[src/rtl/digit_entry.sv]
// Four-digit BCD keypad entry FSM with ENTER/CLEAR handling.
// Optional inactivity timeout enabled by DIGIT_ENTRY_TIMEOUT_EN.
module digit_entry #(
   parameter logic [23:0] TIMEOUT_CYCLES = 24'd10_000_000
) (
   input  logic        clk,
   input  logic        rst_n,
   input  logic        key_valid,
   input  logic [3:0]  key_code,
   output logic [15:0] digits_out,
   output logic [2:0]  count,
   output logic        entry_valid,
   output logic        entry_done,
   output logic        err
);

   localparam logic [1:0] IDLE  = 2'd0;
   localparam logic [1:0] ENTRY = 2'd1;
   localparam logic [1:0] FULL  = 2'd2;
   localparam logic [1:0] DONE  = 2'd3;

   logic [1:0] state;
   logic       is_digit;
   logic       is_clear;
   logic       is_enter;
   logic       is_rsvd;
   logic       timeout_hit;

   assign is_digit = key_code <= 4'h9;
   assign is_clear = key_code == 4'hA;
   assign is_enter = key_code == 4'hB;
   assign is_rsvd  = key_code >= 4'hC;

`ifdef DIGIT_ENTRY_TIMEOUT_EN
   logic [23:0] tmr;
   logic        tmr_run;

   assign tmr_run     = (state == ENTRY) || (state == FULL);
   assign timeout_hit = tmr_run && !key_valid &&
                        (tmr == TIMEOUT_CYCLES - 24'd1);

   always_ff @(posedge clk or negedge rst_n) begin
      if (!rst_n) begin
         tmr <= '0;
      end else if (key_valid || !tmr_run || timeout_hit) begin
         tmr <= '0;
      end else begin
         tmr <= tmr + 24'd1;
      end
   end
`else
   assign timeout_hit = 1'b0;
`endif

   always_ff @(posedge clk or negedge rst_n) begin
      if (!rst_n) begin
         state       <= IDLE;
         digits_out  <= '0;
         count       <= '0;
         entry_valid <= 1'b0;
         entry_done  <= 1'b0;
         err         <= 1'b0;
      end else begin
         entry_done <= 1'b0;
         err        <= 1'b0;
         if (key_valid) begin
            unique case (1'b1)
               is_digit: begin
                  if (state == FULL) begin
                     err <= 1'b1;
                  end else if (state == DONE) begin
                     // A new code replaces the committed one
                     digits_out  <= {12'h000, key_code};
                     count       <= 3'd1;
                     entry_valid <= 1'b0;
                     state       <= ENTRY;
                  end else begin
                     digits_out <= {digits_out[11:0], key_code};
                     count      <= count + 3'd1;
                     state      <= (count == 3'd3) ? FULL : ENTRY;
                  end
               end
               is_clear: begin
                  digits_out  <= '0;
                  count       <= '0;
                  entry_valid <= 1'b0;
                  state       <= IDLE;
               end
               is_enter: begin
                  if (state == FULL) begin
                     state       <= DONE;
                     entry_valid <= 1'b1;
                     entry_done  <= 1'b1;
                  end else if (state != DONE) begin
                     err <= 1'b1;
                  end
               end
               is_rsvd: begin
               end
            endcase
         end else if (timeout_hit) begin
            digits_out  <= '0;
            count       <= '0;
            entry_valid <= 1'b0;
            state       <= IDLE;
            err         <= 1'b1;
         end
      end
   end

endmodule

[config.mk]
export PLATFORM = asap7
export DESIGN_NAME = digit_entry
export DESIGN_NICKNAME = d
export VERILOG_FILES = /design/src/rtl/digit_entry.sv
export SDC_FILE = /design/constraint.sdc
export NUM_CORES = 1
export LEC_CHECK = 0
export ABC_CLOCK_PERIOD_IN_PS = 320
export BUFFER_PORTS_ARGS = -buffer_cell BUFx4_ASAP7_75t_R
export CORE_AREA = 1 1 7.4 7.6
export CORNER = TC
export CTS_CLUSTER_SIZE = 12
export DETAILED_ROUTE_END_ITERATION = 6
export DIE_AREA = 0 0 8.4 8.6
export GPL_TIMING_DRIVEN = 0
export PLACE_DENSITY = 0.75
export SKIP_LAST_GASP = 1
export SLEW_MARGIN = 15
export SYNTH_ARGS = -nofsm -noshare
export SYNTH_HDL_FRONTEND = slang
export SYNTH_SLANG_ARGS = --single-unit
export TNS_END_PERCENT = 50
[constraint.sdc]
# times in ps, capacitances in fF
create_clock -name clk -period 320 [get_ports clk]
set_input_delay 48 -clock clk [delete_from_list [all_inputs] [get_ports clk]]
set_output_delay 48 -clock clk [all_outputs]
set_load 1 [all_outputs]
==> impl_results.md, run 1 <==
* Pre-antenna DRT Iters at 2
* Post-CTS Setup Bufs at 0
* Die Area at 72.2 µm²
* Layout Area Growth over Synthesis at 31.2%
* Max cap viols at 0
* CP Launch Type: register
* Global-route wire length before repair at 544 µm
* F_max at 3.70 GHz
* Starting DRC count in detailed routing at 23
* Total Neg Setup Slack at 0 ps
* Status: finished clean
* Cell Rows at 24
* CTS HTree Levels at 1
* Final Critical Period at 270 ps
* Clk buf depth at 2
* Post-DR vias/cell at 5.56
* Chip height at 8.60 µm
* Yosys top cell by area: DFFASRHQNx1
* Cells after Synth at 126
* Actual slew at the worst max-slew pin at 78.0 ps
* VDD IR max at 2.31 mV
* DRT antenna net count at 0
* Largest net degree at the start of global routing at 25
* CTS Root Buffer Type: BUFx2
* Vias in the first global route at 1245
* Final hold slack at 15.4 ps
* CTS clk-pin slew, worst paths at 40 ps
* Yosys warnings at 1
* Share of cells above drive strength 1 at 0.320
* Most frequent cell after synthesis: INVx1
* Cts repair resizes at 0
* Util after Layout at 0.562
* Seq pwr share at 0.392
* Crit path capture: digits_out[13]$_DFFE_PN0P_
* Wirelength per Cell at 1.34 µm
* Post-synth top cells: INVx1 (26), DFFASRHQNx1 (24), AND3x1 (16), AO21x1 (12), AO21x2 (10)
* Pins Over Slew Limit at 0
* Synth cell types at 25
* Setup Crit Path Kind: reg -> reg
* R2r endpoint: digits_out[13]$_DFFE_PN0P_
* Top post-synthesis cells by area: DFFASRHQNx1 (51%), AND3x1 (7.9%), INVx1 (6.4%), AO21x1 (5.9%), AO21x2 (5.8%)
* Post-synthesis sequential area ratio at 0.514
* Port Buffers at 27
* Worst-skew pair later-pin latency at 49 ps
* Predominant post-synthesis flop cell: DFFASRHQNx1
* CTS tree: done
* Crit-path max FO at 10
* Setup-failing EPs final at 0
* Layout Skew at 4.30 ps
* Io pins at 29
* Net Sw Frac at 0.352
* Ys async rst share at 1.00
* Sw power at 115 µW
* GRT Util Overall at 0.0584
* Arr. time, crit path at 305 ps
* Worst slew margin at 0.756
* R2R Setup Slk at 50 ps
* DP HPWL at 246 µm
* DRC viols at 0
* Starting Density at 0.428
* Clk pwr share at 0.115
* Core footprint at 41.3 µm²
* Hold crit path type: in -> async
* N_diodes at 0
* Placer Congestion at 0.492
* Required time of the critical path at 354 ps
* Num CTS Buffers at 3
* Combinational Power Share at 0.493
* LEAKAGE at 0.0166 µW
* Avg Cell Area, Syn at 0.140 µm²
* Total Wirelength at 308 µm
* RSZ-0062 raised after global routing: false
* PwrDens at 14100 nW/µm²
* Register bit total from synthesis at 24
* Die X at 8.40 µm
* # clock sinks at 24
* Worst setup path start: state[0]$_DFFE_PN0P_
* Synthesized area at 17.7 µm²
* Fin crit share at 0.845
* R2R cell count at 5
* Fin. Hold Viols at 0
* Yosys top cell area share at 0.514
* R2r startpoint: state[0]$_DFFE_PN0P_
* Worst Setup End Kind: register
* Vias post-DR at 1273
* P_int at 212 µW
* Nets at 189
* Grt ovf at 0
worst min path at each step:
stage	start	endpoint	slack [ps]	depth (start not counted)
2_1_floorplan	rst_n	count[0]$_DFFE_PN0P_	27	0
3_3_place_gp	digits_out[3]$_DFFE_PN0P_	digits_out[3]$_DFFE_PN0P_	57	1
3_5_place_dp	digits_out[3]$_DFFE_PN0P_	digits_out[3]$_DFFE_PN0P_	58	1
4_1_cts	rst_n	err$_DFF_PN0_	0.3	1
5_1_grt	rst_n	digits_out[2]$_DFFE_PN0P_	14	2
6_report	rst_n	entry_done$_DFF_PN0_	15	2
power groups by stage:
stage | sequential, µW | combinational [µW] | clock, µW
floorplan | 129 | 102 | 0
global placement | 130 | 160 | 0
detailed placement | 131 | 162 | 0
CTS | 128 | 162 | 38.4
global route | 130 | 169 | 41.2
finish | 128 | 161 | 37.7
sequential cells by signal, indices dropped and copies added, names as in the netlist:
register,flops
count,3
state,2
entry_done,1
entry_valid,1
digits_out,16
err,1
cell families (layout without fill, tap and decap cells):
kind of cell,count (synthesis),count (layout),synth area share
and+or+nand+nor,36,36,0.187
AOI/OAI and AO/OA,33,33,0.195
buffers and inverters,32,64,0.101
DFF,24,24,0.514
other,1,24,0.00247
layout by cell type (no fill, tap or decap), drive strengths merged:
| master | n |
|---|---|
| INV | 28 |
| AOI21 | 1 |
| AOI22 | 1 |
| AND2 | 3 |
| OAI21 | 2 |
| OR2 | 1 |
| BUF | 36 |
| AO32 | 1 |
| OR3 | 1 |
| OA31 | 1 |
| AND4 | 5 |
| AO21 | 22 |
| TIEHI | 24 |
| DFFASRHQN | 24 |
| AND3 | 16 |
| OA211 | 2 |
| OA21 | 3 |
| NOR2 | 2 |
| NAND2 | 6 |
| OR4 | 2 |
per-stage QoR:
stage                     cell area [µm²]  instances  total power, µW  setup slack (ps)
final                                23.2        229              327              49.6
after global routing                 23.2        229              340              44.7
after CTS                            23.1        228              329              51.4
after detailed placement             22.8        224              293              47.5
after global placement               22.8        224              291              50.7
after floorplan                      18.7        149              231              77.9
layer usage:
layer | vias to the layer above | global-route usage | wire [µm]
M7 | - | 0 | 0
M1 | 500 | - | -
M5 | 0 | 0.0321 | 21
M6 | 0 | 0 | 0
M4 | 22 | 0.0142 | 25
M3 | 72 | 0.111 | 150
M2 | 679 | 0.129 | 111
critical path, cell delays in order (launching register included):
cell	delay, ps
DFFASRHQNx1	77
INVx1	25
OA31x2	43
NAND2x1	49
BUFx6f	35
AO21x2	23
what timing repair did:
action | in CTS | in global routing
hold buffers | 0 | 1
endpoints found under the setup margin | 0 | 0
endpoints found under the hold margin | 0 | 21
area by class of cell:
type	count	area (µm²)
fill	221	18.1
sequential	24	9.10
multi-input combinational	69	6.75
timing repair buffer	28	2.83
tap	48	1.40
inverter	27	1.20
tie	24	1.05
buffer	5	0.598
clock buffer	3	0.219
clock inverter	1	0.0729
No activity file was read; power rests on OpenSTA's default activity.
==> run 2, diff against run 1 <==
--- a/config.mk
+++ b/config.mk
@@ -5,15 +5,16 @@
 export SDC_FILE = /design/constraint.sdc
 export NUM_CORES = 1
 export LEC_CHECK = 0
-export ABC_CLOCK_PERIOD_IN_PS = 320
+export ABC_AREA = 1
+export ABC_CLOCK_PERIOD_IN_PS = 240
 export BUFFER_PORTS_ARGS = -buffer_cell BUFx4_ASAP7_75t_R
-export CORE_AREA = 1 1 7.4 7.6
+export CORE_AREA = 1 1 7.5 7.7
 export CORNER = TC
 export CTS_CLUSTER_SIZE = 12
 export DETAILED_ROUTE_END_ITERATION = 6
-export DIE_AREA = 0 0 8.4 8.6
+export DIE_AREA = 0 0 8.5 8.7
 export GPL_TIMING_DRIVEN = 0
-export PLACE_DENSITY = 0.75
+export PLACE_DENSITY = 0.78
 export SKIP_LAST_GASP = 1
 export SLEW_MARGIN = 15
 export SYNTH_ARGS = -nofsm -noshare
==> constraint.sdc (replaced) <==
# times in ps, capacitances in fF
create_clock -name clk -period 240 [get_ports clk]
set_input_delay 36 -clock clk [delete_from_list [all_inputs] [get_ports clk]]
set_output_delay 36 -clock clk [all_outputs]
set_load 1 [all_outputs]
==> impl_results.md, run 2 <==
* Status: finished clean (unchanged)
* Largest net degree at the start of global routing at 25 (unchanged)
* DP Area at 23.7 µm² (was 22.8 µm²)
* Total Wirelength at 337 µm (was 308 µm)
* Ys async rst share at 1.00 (unchanged)
* Largest register FFs at 16 (unchanged)
* Cell Rows at 24 (unchanged)
* Overall power at 482 µW (was 327 µW)
* Net Sw Frac at 0.378 (was 0.352)
* Register bit total from synthesis at 24 (unchanged)
* Clk pwr share at 0.096 (was 0.115)
* Most common cell after layout, fill and taps aside: INVx1 (was BUFx4)
* Pre-antenna DRT Iters at 2 (unchanged)
* Avg Cell Area, Syn at 0.143 µm² (was 0.140 µm²)
* Layout Area Growth over Synthesis at 35.9% (was 31.2%)
* Setup Crit Path Kind: reg -> reg (unchanged)
* Top post-synthesis cells by area: DFFASRHQNx1 (49%), OAI22x1 (9.5%), INVx1 (7.6%), OAI21x1 (5.7%), NOR2x1 (4.3%) (was DFFASRHQNx1 (51%), AND3x1 (7.9%), INVx1 (6.4%), AO21x1 (5.9%), AO21x2 (5.8%))
* # clock sinks at 24 (unchanged)
* Most frequent cells in the layout: INVx1 (32), BUFx4 (28), DFFASRHQNx1 (24), TIEHIx1 (24), OAI22x1 (12) (was BUFx4 (27), INVx1 (26), DFFASRHQNx1 (24), TIEHIx1 (24), AND3x1 (16))
* CTS HTree Levels at 1 (unchanged)
* Max stage delay on crit path at 72 ps (was 77 ps)
* DP HPWL at 260 µm (was 246 µm)
* Top Registers: digits_out: 16 flops, count: 3 flops, state: 2 flops (unchanged)
* Non-filler cells, final at 242 (was 229)
* Starting DRC count in detailed routing at 30 (was 23)
* Global-route wire length before repair at 555 µm (was 544 µm)
* Final Critical Period at 231 ps (was 270 ps)
* Post-synthesis sequential area ratio at 0.495 (was 0.514)
* Share of cells above drive strength 1 at 0.325 (was 0.320)
* GRT Util Overall at 0.0587 (was 0.0584)
* Worst Setup End Kind: register (unchanged)
* Synth cell types at 19 (was 25)
* Actual slew at the worst max-slew pin at 63.3 ps (was 78.0 ps)
* F_max at 4.32 GHz (was 3.70 GHz)
* DRC viols at 0 (unchanged)
* Grt M4 use at 0.0227 (was 0.0142)
* CTS tree: done (unchanged)
* Fin crit share at 0.963 (was 0.845)
* Top Usage Layer GRT: M3 (was M2)
* Synthesized area at 18.4 µm² (was 17.7 µm²)
* Crit-path max FO at 5 (was 10)
* Yosys top cell by area: DFFASRHQNx1 (unchanged)
* Worst-skew pair later-pin latency at 48 ps (was 49 ps)
* Max cap viols at 0 (unchanged)
* Combinational Power Share at 0.487 (was 0.493)
* CTS Root Buffer Type: BUFx2 (unchanged)
* Layout Skew at 4.07 ps (was 4.30 ps)
* Predominant post-synthesis flop cell: DFFASRHQNx1 (unchanged)
* Worst setup path start: state[0]$_DFFE_PN0P_ (unchanged)
* Num CTS Buffers at 3 (unchanged)
* Worst slew margin at 0.802 (was 0.756)
* Yosys warnings at 1 (unchanged)
* P_int at 300 µW (was 212 µW)
* M3 Use GR at 0.125 (was 0.111)
* CP max stage cell: DFFASRHQNx1 (unchanged)
* Port Buffers at 28 (was 27)
* Post-synth top cells: INVx1 (32), DFFASRHQNx1 (24), OAI22x1 (12), NOR2x1 (9), OAI21x1 (9) (was INVx1 (26), DFFASRHQNx1 (24), AND3x1 (16), AO21x1 (12), AO21x2 (10))
* Die X at 8.50 µm (was 8.40 µm)
* CP Launch Type: register (unchanged)
* Chip height at 8.70 µm (was 8.60 µm)
* Most frequent cell after synthesis: INVx1 (unchanged)
* Util after Layout at 0.600 (was 0.562)
* Yosys top cell area share at 0.495 (was 0.514)
* Crit path cell chain: INVx2, NOR2x2, INVx2, OAI21x1, NOR2x2, NAND2x2, BUFx6f, OAI22x1 (was INVx1, OA31x2, NAND2x1, BUFx6f, AO21x2)
* Placed cell count at 228 (was 224)
* Die Area at 74.0 µm² (was 72.2 µm²)
* LEAKAGE at 0.0173 µW (was 0.0166 µW)
* Sw power at 182 µW (was 115 µW)
* Core footprint at 41.6 µm² (was 41.3 µm²)
* Grt ovf at 0 (unchanged)
* Io pins at 29 (unchanged)
* Nets at 203 (was 189)
* Hold crit path type: in -> async (unchanged)
* CTS clk-pin slew, worst paths at 37 ps (was 40 ps)
* Clk buf depth at 2 (unchanged)
* Placer Congestion at 0.485 (was 0.492)
* Setup-failing EPs final at 0 (unchanged)
* GR Layer Usage M2 at 0.120 (was 0.129)
* Vias in the first global route at 1277 (was 1245)
* Final Cell Area at 25.0 µm² (was 23.2 µm²)
* Required time of the critical path at 270 ps (was 354 ps)
* Fin. Hold Viols at 0 (unchanged)
* Arr. time, crit path at 261 ps (was 305 ps)
* Post-DR vias/cell at 5.28 (was 5.56)
* N_diodes at 0 (unchanged)
* Wirelength per Cell at 1.39 µm (was 1.34 µm)
* Pins Over Slew Limit at 0 (unchanged)
* Cells after Synth at 129 (was 126)
* Starting Density at 0.442 (was 0.428)
* FILL cells at 221 (unchanged)
* Largest register by flop count: digits_out (unchanged)
* R2r startpoint: state[0]$_DFFE_PN0P_ (unchanged)
* Seq pwr share at 0.417 (was 0.392)
* VDD IR max at 3.09 mV (was 2.31 mV)
* PwrDens at 19300 nW/µm² (was 14100 nW/µm²)
* Vias post-DR at 1277 (was 1273)
* DRT antenna net count at 0 (unchanged)
==> run 2: cell types whose count changed after synthesis, sizes merged, moves of 3 or more <==
cell,delta
AND2,+3
AOI21,+4
OAI21,+7
AND3,-15
AO21,-14
NOR2,+10
AND4,-5
OAI22,+12
INV,+9
==> run 2: repair_timing <==
item,in CTS,in global routing
pin swaps,1,2
setup buffers,6,3
gates resized for setup,3,1
gates cloned,1,0
endpoints found under the hold margin,24,0
endpoints found under the setup margin,18,20
hold buffers,1,0
==> run 2: per-layer routing <==
| metal | routed length (µm) | share of wire |
|---|---|---|
| M7 | 0 | 0 |
| M2 | 116 | 0.34 |
| M4 | 28 | 0.083 |
| M5 | 10 | 0.030 |
| M3 | 181 | 0.54 |
| M6 | 0 | 0 |
==> run 2: final timing paths <==
check | end | slack [ps] | cells past startpoint
setup / recovery | digits_out[4]$_DFFE_PN0P_ | 9 | 8
hold / removal | digits_out[10]$_DFFE_PN0P_ | 4 | 2
setup reg to reg | digits_out[4]$_DFFE_PN0P_ | 9 | 8
hold reg to reg | digits_out[7]$_DFFE_PN0P_ | 53 | 1
max in group asynchronous | digits_out[6]$_DFFE_PN0P_ | 212 | 2
min in group clk | err$_DFF_PN0_ | 10 | 2
==> run 2: cell families (layout without fill, tap and decap cells) <==
group / Yosys count / in the layout / synth area share
buffers and inverters: 39 / 81 / 0.106
DFF: 24 / 24 / 0.495
AOI/OAI and AO/OA: 39 / 39 / 0.252
other: 1 / 24 / 0.00238
and+or+nand+nor: 26 / 26 / 0.144
==> run 2: layout make-up <==
| cell class | count | area, µm² | share of cell area |
|---|---|---|---|
| plain buffers | 3 | 0.437 | 0.0175 |
| clock buffers | 3 | 0.219 | 0.00875 |
| inverters | 36 | 1.63 | 0.0653 |
| multi-input cells | 65 | 7.29 | 0.292 |
| flip-flops and latches | 24 | 9.10 | 0.364 |
| well taps | 48 | 1.40 | 0.0560 |
| tie cells | 24 | 1.05 | 0.0420 |
| repair buffers | 39 | 3.86 | 0.155 |
==> run 2: critical path: cells and delay by family (launching register included) <==
kind | cells | cell delay, ps
buffers and inverters | 3 | 54
AND/OR/NAND/NOR | 3 | 56
AO/OA/AOI/OAI | 2 | 28
flip-flops | 1 | 72
==> run 2: stage by stage <==
stage / setup slack, ps / TNS, ps / hold WS [ps]
after global routing: -0.920 / -3.95 / 4.68
after global placement: -13.0 / -149 / 48.7
final: 8.77 / 0 / 4.48
after floorplan: -1.01 / -7.79 / 14.8
after CTS: 0.865 / 0 / 5.21
after detailed placement: -14.4 / -171 / 49.2
==> run 2: power by group through the flow <==
stage	clock network (µW)	logic [µW]	registers [µW]
after global placement	0	209	206
after floorplan	0	134	201
after CTS	47.4	230	201
after global routing	49.5	246	204
final	46.4	235	201
after detailed placement	0	213	207
